[src/rtl/rf_wb_arbiter.sv]
// rf_wb_arbiter: merges ALU and queued load writebacks onto one RF write port with a pending-load scoreboard
module rf_wb_arbiter #(
   parameter int DEPTH      = 4,
   parameter int STARVE_MAX = 3
) (
   input  logic                     CLK,
   input  logic                     RST_N,
   input  logic                     ALU_valid,
   input  logic [4:0]               ALU_wa,
   input  logic [31:0]              ALU_wd,
   input  logic                     LD_valid,
   output logic                     LD_ready,
   input  logic [4:0]               LD_wa,
   input  logic [31:0]              LD_wd,
   input  logic                     SB_set,
   input  logic [4:0]               SB_rd,
   output logic                     RF_en,
   output logic [4:0]               RF_wa,
   output logic [31:0]              RF_wd,
   output logic [31:0]              PEND,
   output logic                     STALL_REQ,
   output logic [$clog2(DEPTH):0]   Q_count
);
   localparam int AW = $clog2(DEPTH);
   localparam int CW = AW + 1;
   localparam int SW = $clog2(STARVE_MAX + 1);
   logic [4:0]    r_mem_wa [DEPTH];
   logic [31:0]   r_mem_wd [DEPTH];
   logic [AW-1:0] r_wp, r_rp;
   logic [SW-1:0] r_starve;
   logic          w_full, w_empty, w_push, w_pop;
   logic [4:0]    w_head_wa;
   logic [31:0]   w_head_wd, w_clr, w_set;
   logic [SW-1:0] w_starve_nx;
   always_comb begin
      w_full      = Q_count == CW'(DEPTH);
      w_empty     = Q_count == '0;
      LD_ready    = RST_N && !w_full;
      w_push      = LD_valid && LD_ready;
      w_pop       = !ALU_valid && !w_empty;
      w_head_wa   = r_mem_wa[r_rp];
      w_head_wd   = r_mem_wd[r_rp];
      w_clr       = w_pop ? 32'(1) << w_head_wa : '0;
      w_set       = (SB_set && |SB_rd) ? 32'(1) << SB_rd : '0;
      // a non-empty queue that does not pop is necessarily being starved by the ALU
      w_starve_nx = (w_pop || w_empty) ? '0 :
                    (r_starve == SW'(STARVE_MAX)) ? r_starve : r_starve + 1'b1;
   end
   always_ff @(posedge CLK) begin
      if (w_push) begin
         r_mem_wa[r_wp] <= LD_wa;
         r_mem_wd[r_wp] <= LD_wd;
      end
   end
   always_ff @(posedge CLK) begin
      if (!RST_N) begin
         RF_en     <= 1'b0;
         RF_wa     <= '0;
         RF_wd     <= '0;
         PEND      <= '0;
         STALL_REQ <= 1'b0;
         Q_count   <= '0;
         r_starve  <= '0;
         r_wp      <= '0;
         r_rp      <= '0;
      end else begin
         RF_en <= ALU_valid ? |ALU_wa : (w_pop && |w_head_wa);
         if (ALU_valid || w_pop) begin
            RF_wa <= ALU_valid ? ALU_wa : w_head_wa;
            RF_wd <= ALU_valid ? ALU_wd : w_head_wd;
         end
         PEND      <= ((PEND & ~w_clr) | w_set) & ~32'd1;
         STALL_REQ <= w_starve_nx >= SW'(STARVE_MAX);
         r_starve  <= w_starve_nx;
         Q_count   <= Q_count + CW'(w_push) - CW'(w_pop);
         r_wp      <= r_wp + AW'(w_push);
         r_rp      <= r_rp + AW'(w_pop);
      end
   end
endmodule

[config.mk]
export PLATFORM = ihp-sg13g2
export DESIGN_NAME = rf_wb_arbiter
export DESIGN_NICKNAME = d
export VERILOG_FILES = /design/src/rtl/rf_wb_arbiter.sv
export SDC_FILE = /design/constraint.sdc
export NUM_CORES = 1
export LEC_CHECK = 0
export ABC_CLOCK_PERIOD_IN_PS = 1500
export BUFFER_PORTS_ARGS = -buffer_cell sg13g2_buf_2
export CORE_UTILIZATION = 57
export CTS_CLUSTER_SIZE = 5
export DETAILED_ROUTE_END_ITERATION = 16
export GPL_TIMING_DRIVEN = 0
export PLACE_DENSITY = 0.79
export SKIP_CTS_REPAIR_TIMING = 1
export SLEW_MARGIN = 40
export SYNTH_ARGS = -nofsm -noshare
export SYNTH_HDL_FRONTEND = slang
export SYNTH_SLANG_ARGS = --single-unit
[constraint.sdc]
create_clock -name CLK -period 1.5 [get_ports CLK]
set_clock_uncertainty 0.05 [all_clocks]
set_input_delay 0 -clock CLK [delete_from_list [all_inputs] [get_ports CLK]]
set_output_delay 0 -clock CLK [all_outputs]
set_load 0.005 [all_outputs]
==> results of run 1 <==
worst min path at each step:
| stage | from | to | slack [ns] | cells past startpoint |
|---|---|---|---|---|
| after floorplan | LD_wa[0] | r_mem_wa[0][0]$_DFFE_PP_ | 0.08 | 1 |
| after global placement | ALU_wd[5] | RF_wd[5]$_SDFFE_PN0P_ | 0.15 | 3 |
| after detailed placement | ALU_wd[26] | RF_wd[26]$_SDFFE_PN0P_ | 0.15 | 3 |
| after CTS | ALU_wd[26] | RF_wd[26]$_SDFFE_PN0P_ | -0.18 | 3 |
| after global routing | SB_rd[2] | PEND[28]$_SDFF_PN0_ | 0.02 | 4 |
| final | ALU_valid | Q_count[1]$_SDFF_PN0_ | 0.009 | 4 |
layer usage:
layer   vias up  global-route usage  routed length, µm  share of wire
Metal5        -                   0                  0              0
Metal4        0             0.00139               1860          0.044
Metal3      253               0.170              17600           0.41
Metal2     3771               0.282              22900           0.54
Metal1     4117                   -                  -              -
cells by family (layout without fill, tap and decap cells):
kind of cell | after synthesis | in the layout | synth area share
compound gates | 184 | 184 | 0.0884
xor+xnor | 4 | 4 | 0.00305
buf+inv | 80 | 440 | 0.0467
flops | 227 | 227 | 0.584
mux | 186 | 186 | 0.216
other cells | 2 | 228 | 0.000762
simple gates | 135 | 135 | 0.0618
placed cells by master (no fill, tap or decap), drive strengths merged, types with 2 or more instances in the layout:
cell	n
dfrbpq	227
mux4	37
a21oi	110
nor2	13
and3	3
nand3	7
tiehi	227
nand3b	3
nand2b	14
buf	341
nand2	69
xnor2	4
mux2	149
nand4	4
nor3	6
a22oi	2
o21ai	71
and2	5
dlygate4sd3	88
or2	2
inv	11
nor2b	5
layout make-up:
class                      count  area, µm²  share of cell area
sequential                   227      11100               0.417
multi-input combinational    509       7050               0.264
timing repair buffer         306       3580               0.134
clock buffer                  58       2410              0.0904
tie                          228       1650              0.0620
buffer                        65        815              0.0305
inverter                      11       63.5             0.00238
state kept, by name, summed over array words and instances, names as in the netlist:
name / cells
PEND: 31
RF_en: 1
r_rp: 2
RF_wa: 5
RF_wd: 32
r_mem_wd: 128
STALL_REQ: 1
r_mem_wa: 20
r_starve: 2
r_wp: 2
Q_count: 3
where the power goes:
part           total [W]  switching, W  internal (W)
sequential       0.00975      0.000335       0.00941
clock            0.00722       0.00212       0.00510
combinational    0.00227      0.000974       0.00130
total             0.0192       0.00343        0.0158
per-stage QoR:
step / power [W] / setup WS (ns)
after floorplan: 0.0111 / 0.283
after global placement: 0.0116 / 0.0567
after detailed placement: 0.0118 / -0.448
after CTS: 0.0190 / -0.457
after global routing: 0.0197 / -0.0525
final: 0.0192 / 0.00999
worst reg2reg max path, stage delays in order, from the launching register on:
cell	delay, ns
dfrbpq_2	0.19
buf_8	0.08
nor2_1	0.10
a21oi_2	0.11
and2_1	0.13
nand3_1	0.06
buf_4	0.11
buf_8	0.10
buf_4	0.11
buf_4	0.14
mux2_1	0.18
==> metrics.md, run 1 <==
| Metric | Value |
|---|---|
| CTS tree | done |
| Number of cell rows | 48 |
| Crit path top cell by count | buf_4 |
| Routed wire length | 42400 µm |
| Non-filler cells, final | 1404 |
| YS warnings | 1 |
| Worst path buffer plus inverter count | 5 |
| CTS sink count | 227 |
| Clock network latency to the later pin of the worst-skew pair | 0.31 ns |
| Peak Freq | 671 MHz |
| Synth area leaders | dfrbpq_1 (58%), mux2_1 (14%), mux4_1 (7.4%) |
| DRT iter0 DRCs | 404 |
| Clock Path Buffers | 3 |
| Avg Inst Size Synth | 23.3 µm² |
| FF-to-FF setup slack | 0.01 ns |
| RR Startpoint | Q_count[1]$_SDFF_PN0_ |
| Vias | 8141 |
| Power Density | 721 nW/µm² |
| Largest net degree at the start of global routing | 9 |
| Worst Setup End Kind | register |
| First-pass GRT wire length | 60000 µm |
| CP Depth | 10 |
| Fin crit share | 0.993 |
| Yosys top cell area share | 0.584 |
| Initial antenna violation count | 0 |
| Syn-to-layout area delta | 40.1% |
| Critical path fanouts, max | 8 |
| Avg WL per Cell | 30.2 µm |
| Clock root buffer | buf_8 |
| Worst path required time | 1.64 ns |
| Core Util, Final | 0.807 |
| Core area | 33100 µm² |
| TAP cells | 0 |
| # placed instances | 1250 |
| Hold WC Path Type | in -> reg |
| Max Cap Viol | 0 |
| Outcome | finished clean |
| Post-DP HPWL | 30300 µm |
| Ports | 159 |
| Critical R2R Capture | r_mem_wd[2][21]$_DFFE_PP_ |
| Endpoints failing setup | 0 |
| Yosys cell types | 36 |
| Die Y-Extent | 218 µm |
| Slew Limit Fails | 0 |
| Fill cell count | 1144 |
| Clock Pin Slew Worst Setup and Hold Paths | 0.02 ns |
| Rel. slew slack | 0.725 |
| Fin area | 26700 µm² |
| Buffers added on ports | 154 |
| Crit Path Class | reg -> reg |
| Starting Density | 0.576 |
| Crit-path slowest cell | dfrbpq_2 |
| Cells on worst reg2reg path | 10 |
| Worst Hold Slack | 0.00932 ns |
| Share of layout cells above drive strength 1 | 0.217 |
| Setup crit end | r_mem_wd[2][21]$_DFFE_PP_ |
| Setup crit start | Q_count[1]$_SDFF_PN0_ |
| Die W | 218 µm |
| Max-fanout violation count | 0 |
| Area after DPL | 22500 µm² |
| Register area share after synthesis | 0.584 |
| Global route overflow | 0 |
| Vias in the first global route | 8026 |
| Cell area after synthesis | 19100 µm² |
| Final hold viol count | 0 |
| Initial DRT Pass Iterations | 5 |
| Nets | 1487 |
| CTS buffer count | 55 |
| Crit-path max cell delay | 0.19 ns |
| Ant diodes | 0 |
| Worst Tran Pin Value | 0.690 ns |
| Residual DRC | 0 |
| TNS Setup | 0 ns |
| Routability cong. | 0.517 |
| ANT nets after route | 0 |
| Kind of start point of the critical path | register |
| Die footprint | 47500 µm² |
| GRT Total Usage | 0.110 |
| H-Tree Depth | 3 |
| Top post-synthesis cells by count | dfrbpq_1 (227), mux2_1 (149), a21oi_1 (109) |
| Cell taking the most area after synthesis | dfrbpq_1 |
| VDD IR max | 17.2 mV |
| Crit-path cells | buf_8, nor2_1, a21oi_2, and2_1, nand3_1, buf_4, buf_8, buf_4, buf_4, mux2_1 |
| Final period demand of the worst path | 1.49 ns |
| CP top delay family | buffers and inverters |
| #FFs+latches synth | 227 |
| Arrival @ worst endpoint | 1.63 ns |
| Top FF cell, synth | dfrbpq_1 |
| Vias/cell | 5.80 |
| Most common cell in the netlist | dfrbpq_1 |
| Leak Pwr | 657 nW |
| Synth Instances | 818 |
Power figures use the tool's default switching activity.
==> run 2, diff against run 1 <==
- CORE_UTILIZATION: 57 -> 35
- PLACE_DENSITY: 0.79 -> 0.51
==> run 2 against run 1 <==
Flip-flop and latch count unchanged. First-iteration DRC count is 30% lower. Cell count decreased by 0.21%. Sequential power is 0.5% lower. Critical path type unchanged. Via count decreased by 7.6%. Combinational power fell by 3%. Largest cell class unchanged. Clock power grew 0.8%. Power fell by 0.26%. Largest power group unchanged.
==> metrics.md, run 2 (synthesis gave the netlist of run 1 again) <==
| Metric | Value |
|---|---|
| Outcome | finished clean |
| Starting Density | 0.355 (-0.221) |
| Die Y-Extent | 268 µm (+23%) |
| Arrival @ worst endpoint | 1.58 ns (-0.05 ns) |
| Setup crit end | r_mem_wd[1][25]$_DFFE_PP_ |
| Area after DPL | 22500 µm² (unchanged) |
| FF-to-FF setup slack | 0.07 ns (+0.06 ns) |
| Power Density | 719 nW/µm² (-0.16%) |
| Nets | 1484 (-0.20%) |
| Slew Limit Fails | 0 (unchanged) |
| CP top delay family | buffers and inverters |
| Kind of start point of the critical path | register |
| Worst path buffer plus inverter count | 6 (+1) |
| Commonest non-fill, non-tap cell in the layout | tiehi |
| Hold WC Path Type | in -> reg |
| Routed wire length | 42800 µm (+1.1%) |
| Residual DRC | 0 (unchanged) |
| Fin area | 26700 µm² (-0.10%) |
| Vias | 7522 (-7.6%) |
| Clock Path Buffers | 3 (unchanged) |
| Clock Pin Slew Worst Setup and Hold Paths | 0.02 ns (about the same) |
| FF/Latch Area | 11100 µm² (unchanged) |
| Multi-input gate area | 7050 µm² (about the same) |
| DRT iter0 DRCs | 281 (-30%) |
| Syn-to-layout area delta | 39.9% |
| Metal2 Routed Length | 22500 µm (-1.7%) |
| Worst Setup End Kind | register |
| Cells on worst reg2reg path | 11 (+1) |
| Worst path required time | 1.65 ns (about the same) |
| Max-fanout violation count | 0 (unchanged) |
| First-pass GRT wire length | 61800 µm (+3.0%) |
| Worst Hold Slack | 0.00445 ns (-0.00487 ns) |
| Clock network latency to the later pin of the worst-skew pair | 0.32 ns (about the same) |
| CTS sink count | 227 (unchanged) |
| Avg WL per Cell | 30.5 µm (+1.3%) |
| Crit Path Class | reg -> reg |
| H-Tree Depth | 3 (unchanged) |
| Critical R2R Capture | r_mem_wd[1][25]$_DFFE_PP_ |
| Worst Tran Pin Value | 0.623 ns (-0.0675 ns) |
| Die footprint | 72000 µm² (+52%) |
| Vias/cell | 5.37 (-7.4%) |
| Ports | 159 (unchanged) |
| Vias in the first global route | 8051 (+0.31%) |
| Leak Pwr | 1900 nW (+190%) |
| Core area | 53700 µm² (+62%) |
| Routability cong. | 0.506 (-2.1%) |
| TAP cells | 0 (unchanged) |
| CTS buffer count | 55 (unchanged) |
| Post-DP HPWL | 32700 µm (+7.7%) |
| Critical path fanouts, max | 8 (unchanged) |
| Global route overflow | 0 (unchanged) |
| Endpoints failing setup | 0 (unchanged) |
| CP Depth | 11 (+1) |
| RR Startpoint | Q_count[1]$_SDFF_PN0_ |
| Buffers added on ports | 154 (unchanged) |
| Max Cap Viol | 0 (unchanged) |
| WL Metal4 | 325 µm (-83%) |
| Setup crit start | Q_count[1]$_SDFF_PN0_ |
| Peak Freq | 699 MHz (+4.1%) |
| Commonest non-fill, non-tap cells in the layout | tiehi (227), dfrbpq_1 (225), buf_2 (181), mux2_1 (149), a21oi_1 (109) |
| Initial antenna violation count | 0 (unchanged) |
| Max reg flops | 128 (unchanged) |
| Largest net degree at the start of global routing | 9 (unchanged) |
| Number of cell rows | 61 (+27%) |
| Ant diodes | 0 (unchanged) |
| Clock root buffer | buf_8 |
| Crit-path cells | buf_8, nor2_1, a21oi_2, and2_1, nand3b_1, buf_2, buf_8, buf_8, buf_8, buf_8, mux2_1 |
| Fin crit share | 0.954 (-0.0391) |
| Fill cell count | 2993 (+160%) |
| Largest reg by FF count | r_mem_wd |
| VDD IR max | 7.05 mV (-59%) |
| Crit-path slowest cell | dfrbpq_2 |
| Share of layout cells above drive strength 1 | 0.217 (+0.000464) |
| ANT nets after route | 0 (unchanged) |
| WL Metal3 | 19900 µm (+13%) |
| GRT Total Usage | 0.0765 (-0.0338) |
| Rel. slew slack | 0.752 (+0.0269) |
| Final period demand of the worst path | 1.43 ns (-0.0587 ns) |
| Final hold viol count | 0 (unchanged) |
| Die W | 268 µm (+23%) |
| Crit-path max cell delay | 0.19 ns (about the same) |
| Initial DRT Pass Iterations | 6 (+1) |
| CTS tree | done |
| Biggest regs | r_mem_wd x128, RF_wd x32, PEND x31 |
| Crit path top cell by count | buf_8 |
## run 2: cell types whose count changed in the layout (fill, tap and decap cells not counted), moves of 2 or more
cell           previous run  this run
buf_4                    31        24
buf_8                    27        33
buf_2                   178       181
buf_1                    55        53
dlygate4sd3_1            88        86
## run 2: worst min-delay path by stage
stage	start	endpoint	slack (ns)	cells past startpoint
finish	SB_rd[2]	PEND[28]$_SDFF_PN0_	0.004	4
global route	SB_rd[2]	PEND[28]$_SDFF_PN0_	0.006	4
CTS	ALU_wd[22]	RF_wd[22]$_SDFFE_PN0P_	-0.21	3
detailed placement	ALU_wd[22]	RF_wd[22]$_SDFFE_PN0P_	0.15	3
global placement	ALU_wd[10]	RF_wd[10]$_SDFFE_PN0P_	0.15	3
floorplan	LD_wa[0]	r_mem_wa[0][0]$_DFFE_PP_	0.08	1
## run 2: layout make-up
cell class,count,area share
Multi-Input combinational cell,509,0.264
Sequential cell,227,0.417
Buffer,67,0.0305
Inverter,11,0.00238
Clock buffer,58,0.0905
Tie cell,228,0.0620
Timing Repair Buffer,301,0.133
## run 2: power breakdown
group / switching, W / total (W) / internal [W]
clock: 0.00218 / 0.00728 / 0.00510
combinational: 0.000923 / 0.00221 / 0.00128
sequential: 0.000295 / 0.00970 / 0.00941
total: 0.00339 / 0.0192 / 0.0158
## run 2: layer usage
layer	GRT usage	up-vias	part of all wire
Metal1	-	4107	-
Metal2	0.178	3371	0.53
Metal3	0.132	44	0.47
Metal4	0.000538	0	0.0076
Metal5	0	-	0
## run 2: worst register-to-register path, stage by stage (launching register included)
cell and delay [ns]:
dfrbpq_2 0.19, buf_8 0.08, nor2_1 0.04, a21oi_2 0.09, and2_1 0.17, nand3b_1 0.10
buf_2 0.10, buf_8 0.08, buf_8 0.10, buf_8 0.09, buf_8 0.09, mux2_1 0.13
## run 2: stage by stage
step / setup WS (ns) / setup TNS [ns] / util / cells / total power, W
global route: -0.00513 / -0.00513 / 0.497 / 1401 / 0.0198
floorplan: 0.283 / 0 / - / 1044 / 0.0111
global placement: -0.0419 / -0.0419 / 0.412 / 1198 / 0.0117
CTS: -0.540 / -58.02 / 0.464 / 1308 / 0.0191
detailed placement: -0.521 / -56.45 / 0.419 / 1250 / 0.0118
finish: 0.0687 / 0 / 0.497 / 1401 / 0.0192
